===== config.mk =====
export PLATFORM = asap7
export DESIGN_NAME = sd_resp_rx
export DESIGN_NICKNAME = d
export VERILOG_FILES = /design/src/rtl/sd_pkg.sv /design/src/rtl/sd_shift_in.sv /design/src/rtl/sd_resp_rx.sv
export SDC_FILE = /design/constraint.sdc
export NUM_CORES = 1
export LEC_CHECK = 0
export BUFFER_PORTS_ARGS = -buffer_cell BUFx2_ASAP7_75t_R
export CORE_MARGIN = 1
export CORE_UTILIZATION = 35
export CORNER = TC
export DETAILED_ROUTE_END_ITERATION = 12
export PLACE_DENSITY = 0.62
export SKIP_CTS_REPAIR_TIMING = 1
export SLEW_MARGIN = 0
export SYNTH_ARGS = -nofsm -noshare
export SYNTH_HDL_FRONTEND = slang
export SYNTH_HIERARCHICAL = 1
export SYNTH_MINIMUM_KEEP_SIZE = 0
export SYNTH_SLANG_ARGS = --single-unit

===== constraint.sdc =====
# times in ps, capacitances in fF
create_clock -name clk -period 460 [get_ports clk]
set_input_delay 46 -clock clk [delete_from_list [all_inputs] [get_ports clk]]
set_output_delay 46 -clock clk [all_outputs]
set_load 0.5 [all_outputs]

===== src/rtl/sd_pkg.sv =====
// Shared definitions for the SPI-mode SD card command/response path.
// Holds the FSM state encoding, R1 bit positions and timing defaults.
package sd_pkg;

  typedef enum logic [2:0] {
    S_IDLE    = 3'd0,
    S_WAIT    = 3'd1,
    S_R1      = 3'd2,
    S_PAYLOAD = 3'd3,
    S_DONE    = 3'd4
  } state_t;

  localparam int R1_IDLE        = 0;
  localparam int R1_ILLEGAL_CMD = 2;

  // The card holds DO high when idle, so an untouched R1 reads as all ones.
  localparam logic [7:0] R1_NONE = 8'hFF;

  localparam int DEFAULT_TIMEOUT = 80;

  localparam int R1_BITS      = 8;
  localparam int PAYLOAD_BITS = 32;

endpackage


===== src/rtl/sd_shift_in.sv =====
// MSB-first serial-to-parallel shifter: one bit per enabled cycle, clear has priority.
// Latency 1 cycle per bit; no backpressure, caller gates enable.
module sd_shift_in
  import sd_pkg::*;
#(
  parameter int               WIDTH     = 8,
  parameter logic [WIDTH-1:0] CLEAR_VAL = '0
) (
  input  logic             clk,
  input  logic             rst_n,
  input  logic             clear,
  input  logic             enable,
  input  logic             din,
  output logic [WIDTH-1:0] data,
  output logic [5:0]       bitCount
);

  always_ff @(posedge clk or negedge rst_n) begin
    if (!rst_n) begin
      data     <= CLEAR_VAL;
      bitCount <= 6'd0;
    end else if (clear) begin
      data     <= CLEAR_VAL;
      bitCount <= 6'd0;
    end else if (enable) begin
      data <= {data[WIDTH-2:0], din};
      if (bitCount != 6'h3F) begin
        bitCount <= bitCount + 6'd1;
      end
    end
  end

endmodule


===== src/rtl/sd_resp_rx.sv =====
// SPI-mode SD response receiver: hunts DO for a start bit, captures R1 and optional 32-bit trailer.
// Short response done 8 edges after start bit, long 40; level isStart/isBusy/isFinish handshake, DONE held until isStart drops.
module sd_resp_rx
  import sd_pkg::*;
#(
  parameter int TIMEOUT_CYCLES = DEFAULT_TIMEOUT
) (
  input  logic        clk,
  input  logic        rst_n,
  input  logic        isStart,
  input  logic        respLong,
  input  logic        DO,
  output logic        isBusy,
  output logic        isFinish,
  output logic        isTimeout,
  output logic [7:0]  r1,
  output logic [31:0] payload
);

  localparam int TW = $clog2(TIMEOUT_CYCLES + 1);

  state_t        state;
  logic          longLatched;
  logic [TW-1:0] tcnt;
  logic [5:0]    r1Count;
  logic [5:0]    payCount;
  logic          shiftClear;
  logic          r1En;
  logic          payEn;

  assign shiftClear = (state == S_IDLE) && isStart;
  assign r1En       = ((state == S_WAIT) && !DO) || (state == S_R1);
  assign payEn      = (state == S_PAYLOAD);

  sd_shift_in #(
    .WIDTH     (R1_BITS),
    .CLEAR_VAL (R1_NONE)
  ) u_r1Shift (
    .clk      (clk),
    .rst_n    (rst_n),
    .clear    (shiftClear),
    .enable   (r1En),
    .din      (DO),
    .data     (r1),
    .bitCount (r1Count)
  );

  sd_shift_in #(
    .WIDTH     (PAYLOAD_BITS),
    .CLEAR_VAL ('0)
  ) u_payShift (
    .clk      (clk),
    .rst_n    (rst_n),
    .clear    (shiftClear),
    .enable   (payEn),
    .din      (DO),
    .data     (payload),
    .bitCount (payCount)
  );

  always_ff @(posedge clk or negedge rst_n) begin
    if (!rst_n) begin
      state       <= S_IDLE;
      isBusy      <= 1'b0;
      isFinish    <= 1'b0;
      isTimeout   <= 1'b0;
      longLatched <= 1'b0;
      tcnt        <= '0;
    end else begin
      case (state)
        S_IDLE: begin
          isBusy   <= 1'b0;
          isFinish <= 1'b0;
          if (isStart) begin
            longLatched <= respLong;
            isTimeout   <= 1'b0;
            tcnt        <= '0;
            isBusy      <= 1'b1;
            state       <= S_WAIT;
          end
        end
        S_WAIT: begin
          if (!DO) begin
            state <= S_R1;
          end else if (tcnt == TW'(TIMEOUT_CYCLES - 1)) begin
            isTimeout <= 1'b1;
            isFinish  <= 1'b1;
            state     <= S_DONE;
          end else begin
            tcnt <= tcnt + TW'(1);
          end
        end
        S_R1: begin
          if (r1Count == 6'(R1_BITS - 1)) begin
            // r1 has not shifted yet on this edge, so the final bit 2 is still at bit 1.
            if (!longLatched || r1[R1_ILLEGAL_CMD-1]) begin
              isFinish <= 1'b1;
              state    <= S_DONE;
            end else begin
              state <= S_PAYLOAD;
            end
          end
        end
        S_PAYLOAD: begin
          if (payCount == 6'(PAYLOAD_BITS - 1)) begin
            isFinish <= 1'b1;
            state    <= S_DONE;
          end
        end
        S_DONE: begin
          if (!isStart) begin
            isBusy   <= 1'b0;
            isFinish <= 1'b0;
            state    <= S_IDLE;
          end
        end
        default: begin
          isBusy   <= 1'b0;
          isFinish <= 1'b0;
          state    <= S_IDLE;
        end
      endcase
    end
  end

endmodule


==> results of run 1 <==
sequential cells by signal (all words and copies together), names as in the netlist:
register / flops
isBusy: 1
tcnt: 7
u_payShift/data: 32
u_r1Shift/data: 8
state: 3
u_r1Shift/bitCount: 6
isFinish: 1
isTimeout: 1
u_payShift/bitCount: 6
longLatched: 1
area by class of cell:
cell class | instances | area (µm²)
Fill cell | 736 | 81.78
Sequential cell | 66 | 25.02
Multi-Input combinational cell | 206 | 20.60
Timing Repair Buffer | 52 | 3.907
Inverter | 72 | 3.178
Tie cell | 66 | 2.887
Tap cell | 88 | 2.566
Clock buffer | 15 | 1.764
Clock inverter | 1 | 0.07290
per-layer routing:
| layer | GRT usage (%) | part of all wire, % | vias up |
|---|---|---|---|
| M1 | - | - | 1340 |
| M2 | 13.43 | 39 | 1979 |
| M3 | 11.61 | 48 | 162 |
| M4 | 2.512 | 9.1 | 36 |
| M5 | 2.474 | 3.2 | 0 |
| M6 | 0 | 0 | 0 |
| M7 | 0 | 0 | - |
kinds of logic after synthesis:
| family | synth area share (%) |
|---|---|
| simple gates | 22.42 |
| other cells | 0.2607 |
| buf+inv | 9.096 |
| flops | 49.71 |
| xor+xnor | 0.3187 |
| compound gates | 18.19 |
metrics by stage:
| step | instance area [µm²] | worst slack, ps | total power, µW | utilization (%) |
|---|---|---|---|---|
| after floorplan | 53.09 | 158.8 | 485.4 | - |
| after global placement | 58.09 | 119.2 | 542.4 | 40.97 |
| after detailed placement | 58.09 | 115.5 | 545.6 | 40.97 |
| after CTS | 59.92 | 110.5 | 672.8 | 42.27 |
| after global routing | 60.00 | 98.11 | 698.2 | 42.32 |
| final | 60.00 | 110.0 | 668.8 | 42.32 |
worst max-delay path: stages, from the launching register on:
cell,delay [ps]
DFFASRHQNx1,99
NAND2x1,48
NOR2x1,25
BUFx3,35
INVx1,53
AND5x1,53
AO21x1,17
layout by cell type (no fill, tap or decap), types with 10 or more instances in the layout:
cell type	count
NOR2x1	20
AND3x1	11
INVx1	70
DFFASRHQNx1	66
OR3x1	10
OA211x2	40
TIEHIx1	66
AND2x2	13
NAND2x1	50
AO21x1	21
BUFx2	50
final timing paths:
check | from | endpoint | slack, ps | depth (start not counted)
worst max-delay path | state[2] | u_r1Shift/bitCount[2] | 110 | 6
min in group clk | DO | u_payShift/data[0] | 20 | 2
worst max register to register | state[2] | u_r1Shift/bitCount[2] | 110 | 6
worst min-delay path | rst_n | u_payShift/data[0] | 14 | 1
worst min register to register | isBusy | isBusy | 58 | 1
max in group asynchronous | rst_n | u_payShift/data[26] | 331 | 2
power by group:
part | internal (µW) | switching (µW)
clock network | 68.9 | 58.5
registers | 206 | 50.3
logic | 135 | 150
total | 410 | 259
==> flow_summary.yaml, run 1 <==
power_and_ir_drop:
  ir_worst_vdd_mv: 2.054
  power.density_nw_per_um2: 11150
  p_leak_uw: 0.04131
logic_synthesis:
  ys_seq_area_share_pct: 49.71
  synth_area_um2: 50.33
  synth.avg_cell_area_um2: 0.1379
  syn-instance-count: 365
  synth_top_area_share_pct: 49.71
  synthTopCellsByArea: "DFFASRHQNx1 50%, OA211x2 9.3%, NAND2x1 8.7%"
  ys_warn_count: 34
  synth_most_common_cell: "INVx1"
  yosys.area.top_type: "DFFASRHQNx1"
  ys_ff_latch: 66
  async_flop_share_pct: 100.0
  synth_cell_types: 29
  synth_commonest_cells: "70 x INVx1, 66 x DFFASRHQNx1, 50 x NAND2x1"
  synth_flop_cell: "DFFASRHQNx1"
grt:
  grt_usage_pct: 6.101
  grt_max_degree: 68
  grt_overflow: 0
  grt_pass1_vias: 3329
  grt_pass1_wl_um: 1536
floorplanning:
  fp.dieW_um: 13.99
  placementRows: 44
  num_io_pins: 48
  die-area_um2: 195.7
  die_h_um: 13.99
  fp.coreArea_um2: 141.8
  initial_core_util_pct: 35.50
routing:
  routed-wl-m3_um: 455
  avgRoutedWirePerCell_um: 1.659
  vias_per_cell: 6.214
  m2Wirelength_um: 368
  drtIter0Drc: 100
  wl_m4_um: 85
  remaining_drc_errors: 0
  final_antenna_net_count: 0
  via_count: 3517
  drt-total-wl_um: 939
  first_pass_iters: 4
place:
  dp_cells: 549
  numPortBuffers: 47
  dpl.hpwl_um: 650.8
  routabilityCongestion: 0.5064
final_layout:
  antenna_cells: 0
  final_cells: 566
  drive_gt1_share_pct: 27.62
  layout.nets: 478
  area_delta_synth_final_pct: 19.21
timing:
  fmax_mhz: 2857
  fin_crit_sh_pct: 76.09
  fin_setup_tns_ps: 0
  drv_slew: 0
  fin_skew_ps: 3.982
  period_minus_slack_ps: 350.0
  slew_headroom_pct: 37.46
  rsz0062_at_grt: "false"
  setup_viol: 0
  worst_pin_slew_ps: 200.1
  final-hold-violation-count: 0
  timing.hold.ws_ps: 14.27
critical_path:
  crit_fanout: 11
  required_ps: 506
  crit_type: "reg -> reg"
  cp-start-kind: "flip-flop"
  end_kind: "flip-flop"
  critPathArrivalTime_ps: 396
run_status:
  run_status: "completed"
clocking:
  clock_sinks: 66
  numCtsBuffers: 9
  insertion_delay_ps: 63
  clock_path_buffers: 2
  clk_pin_slew_ps: 21
  cts-root-buf: "BUFx4"
  htree_num_levels: 3
  cts_tree: "built"
hold_path:
  hp-class: "in -> async"
run:
  maxCapViolations: 0
Note: power is estimated with default switching activity, not from simulation.
==> run 2: changes to the inputs <==
- ABC_AREA: not set -> 1
- PLACE_DENSITY: 0.62 -> 0.64
- clock period: 460 -> 280 ps (I/O delays scaled with it)
==> run 2 against run 1 <==
Against the previous run: maximum frequency grew 29%; clock-buffer cell count shrank 5; largest power group is now clock; core utilization grew 2.0 points; combinational power shrank 92%; cell count grew 5.8%.
==> flow_summary.yaml, run 2 <==
run_status:
  run_status: "completed"
timing:
  setup_viol: 0
  fin_setup_tns_ps: 0
  rsz0062_at_grt: "true"
  final.setup.worst_slack_ps: 9.554
  worst_pin_slew_ps: 98.14
  fin_crit_sh_pct: 96.59
  slew_headroom_pct: 69.33
  final-hold-violation-count: 0
  fin_skew_ps: 3.966
  fmax_mhz: 3698
  drv_slew: 0
  period_minus_slack_ps: 270.4
floorplanning:
  initial_core_util_pct: 35.77
  die_h_um: 14.36
  fp.coreArea_um2: 149.6
  die-area_um2: 206.3
  fp.dieW_um: 14.36
  placementRows: 45
  num_io_pins: 48
critical_path:
  crit_top_cell: "NAND2x2"
  crit_type: "reg -> reg"
  cp_cell_sequence: "BUFx3 -> INVx4 -> AND3x2 -> BUFx6f -> NAND2x2 -> INVx1 -> NAND2x2 -> INVx3 -> NAND2x1 -> NAND2x2"
  cp-start-kind: "flip-flop"
  end_kind: "flip-flop"
  slowest_stage: "DFFASRHQNx1"
  slowest_delay_ps: 67
  required_ps: 329
  crit_fanout: 5
  critPathArrivalTime_ps: 320
clocking:
  clk_pin_slew_ps: 24
  insertion_delay_ps: 64
  cts_tree: "built"
  clock_path_buffers: 2
  numCtsBuffers: 9
  htree_num_levels: 3
  clock_sinks: 66
  cts-root-buf: "BUFx4"
power_and_ir_drop:
  p_total_uw: 397.6
  internal_power_uw: 265.7
  comb_power_share_pct: 5.9
  ir_worst_vdd_mv: 1.938
  seq_power_share_pct: 44.4
  pwr-share-clk_pct: 49.6
  p_leak_uw: 0.05496
  power.density_nw_per_um2: 5999
  power.switching_uw: 131.9
  swShare_pct: 33.17
logic_synthesis:
  ys_seq_area_share_pct: 46.76
  synth_commonest_cells: "75 x INVx1, 66 x DFFASRHQNx1, 33 x NAND2x1"
  ys_ff_latch: 66
  synth_top_area_share_pct: 46.76
  synth_most_common_cell: "INVx1"
  yosys.area.top_type: "DFFASRHQNx1"
  async_flop_share_pct: 100.0
  ys_warn_count: 34
  synth.avg_cell_area_um2: 0.1470
  synth_area_um2: 53.51
  synthTopCellsByArea: "DFFASRHQNx1 47%, AO22x2 8.2%, OAI21x1 6.5%"
  synth_flop_cell: "DFFASRHQNx1"
  syn-instance-count: 364
  synth_cell_types: 23
final_layout:
  drive_gt1_share_pct: 33.60
  antenna_cells: 0
  largestRegisters: "u_payShift/data: 32 flops, u_r1Shift/data: 8 flops, tcnt: 7 flops"
  mostFrequentLayoutCells: "74 x INVx1, 66 x DFFASRHQNx1, 66 x TIEHIx1"
  layout.nets: 509
  area_delta_synth_final_pct: 23.87
  top_register: "u_payShift/data"
  final_common_cell: "INVx1"
  largest_reg_flops: 32
  design_area_um2: 66.28
grt:
  grt_usage_pct: 5.727
  grt_overflow: 0
  grt_max_degree: 34
  grt_pass1_vias: 3325
  grt_pass1_wl_um: 1537
place:
  numPortBuffers: 47
  routabilityCongestion: 0.5294
  detailedPlace.worstSlack_ps: 0.2545
  placed_cell_area_um2: 63.55
  dpl.hpwl_um: 702.1
routing:
  final_antenna_net_count: 0
  vias_per_cell: 5.863
  remaining_drc_errors: 0
  drtIter0Drc: 86
  drt-total-wl_um: 943
  via_count: 3512
  first_pass_iters: 2
  avgRoutedWirePerCell_um: 1.574
hold_path:
  hp-class: "in -> async"
run:
  maxCapViolations: 0
[run 2: changes by cell type after synthesis, moves of 10 or more]
cell,delta
AO21x1,-16
AO22x2,+30
BUFx2,-16
NAND2x1,-17
NAND3x1,+13
OA211x2,-40
OAI21x1,+27
OR3x1,-10
[run 2: cell families after synthesis]
group / after synthesis / synth area share, %
simple gates: 103 / 20.76
compound gates: 94 / 22.18
other cells: 3 / 0.2452
buf+inv: 96 / 9.455
xor+xnor: 2 / 0.5995
flops: 66 / 46.76
[run 2: cell type report]
cell class,count,area [µm²]
fillers,709,83.31
flip-flops and latches,66,25.02
multi-input cells,199,23.43
repair buffers,76,6.371
inverters,86,4.039
tie cells,66,2.887
well taps,90,2.624
clock buffers,10,1.123
clock inverters,6,0.7873
[run 2: final timing paths]
kind / from / endpoint / slack (ps) / depth (start not counted)
max in group asynchronous: rst_n / u_payShift/data[1] / 186 / 4
worst min register to register: isBusy / isBusy / 57 / 1
worst min-delay path: rst_n / u_r1Shift/data[6] / 10 / 3
worst max register to register: state[0] / tcnt[4] / 10 / 10
worst max-delay path: state[0] / tcnt[4] / 10 / 10
min in group clk: DO / u_r1Shift/data[0] / 14 / 4
[run 2: per-layer routing]
layer	vias to the layer above	routed length (µm)	track usage [%]
M7	-	0	0
M2	1995	398	13.26
M5	0	16	1.488
M6	0	0	0
M3	131	452	10.82
M4	18	75	2.512
M1	1368	-	-
[run 2: power by group through the flow]
stage | registers (µW) | logic [µW] | clock network [µW]
4_1_cts | 177 | 22.0 | 202
3_5_place_dp | 182 | 21.9 | 0
3_3_place_gp | 182 | 22.0 | 0
6_report | 177 | 23.5 | 197
5_1_grt | 177 | 25.8 | 211
2_1_floorplan | 182 | 11.0 | 0
[run 2: metrics by stage]
| stage | hold WS, ps | std cells | utilization (%) |
|---|---|---|---|
| 2_1_floorplan | 1.332 | 427 | - |
| 3_3_place_gp | 45.17 | 575 | 42.49 |
| 3_5_place_dp | 46.01 | 575 | 42.49 |
| 4_1_cts | -26.75 | 591 | 43.76 |
| 5_1_grt | 8.019 | 599 | 44.31 |
| 6_report | 9.633 | 599 | 44.31 |
[run 2: worst max-delay path: cells and delay by family (launching register included)]
kind / cells / cell delay, ps
and+or+nand+nor: 5 / 92
buffers and inverters: 5 / 95
DFF: 1 / 67
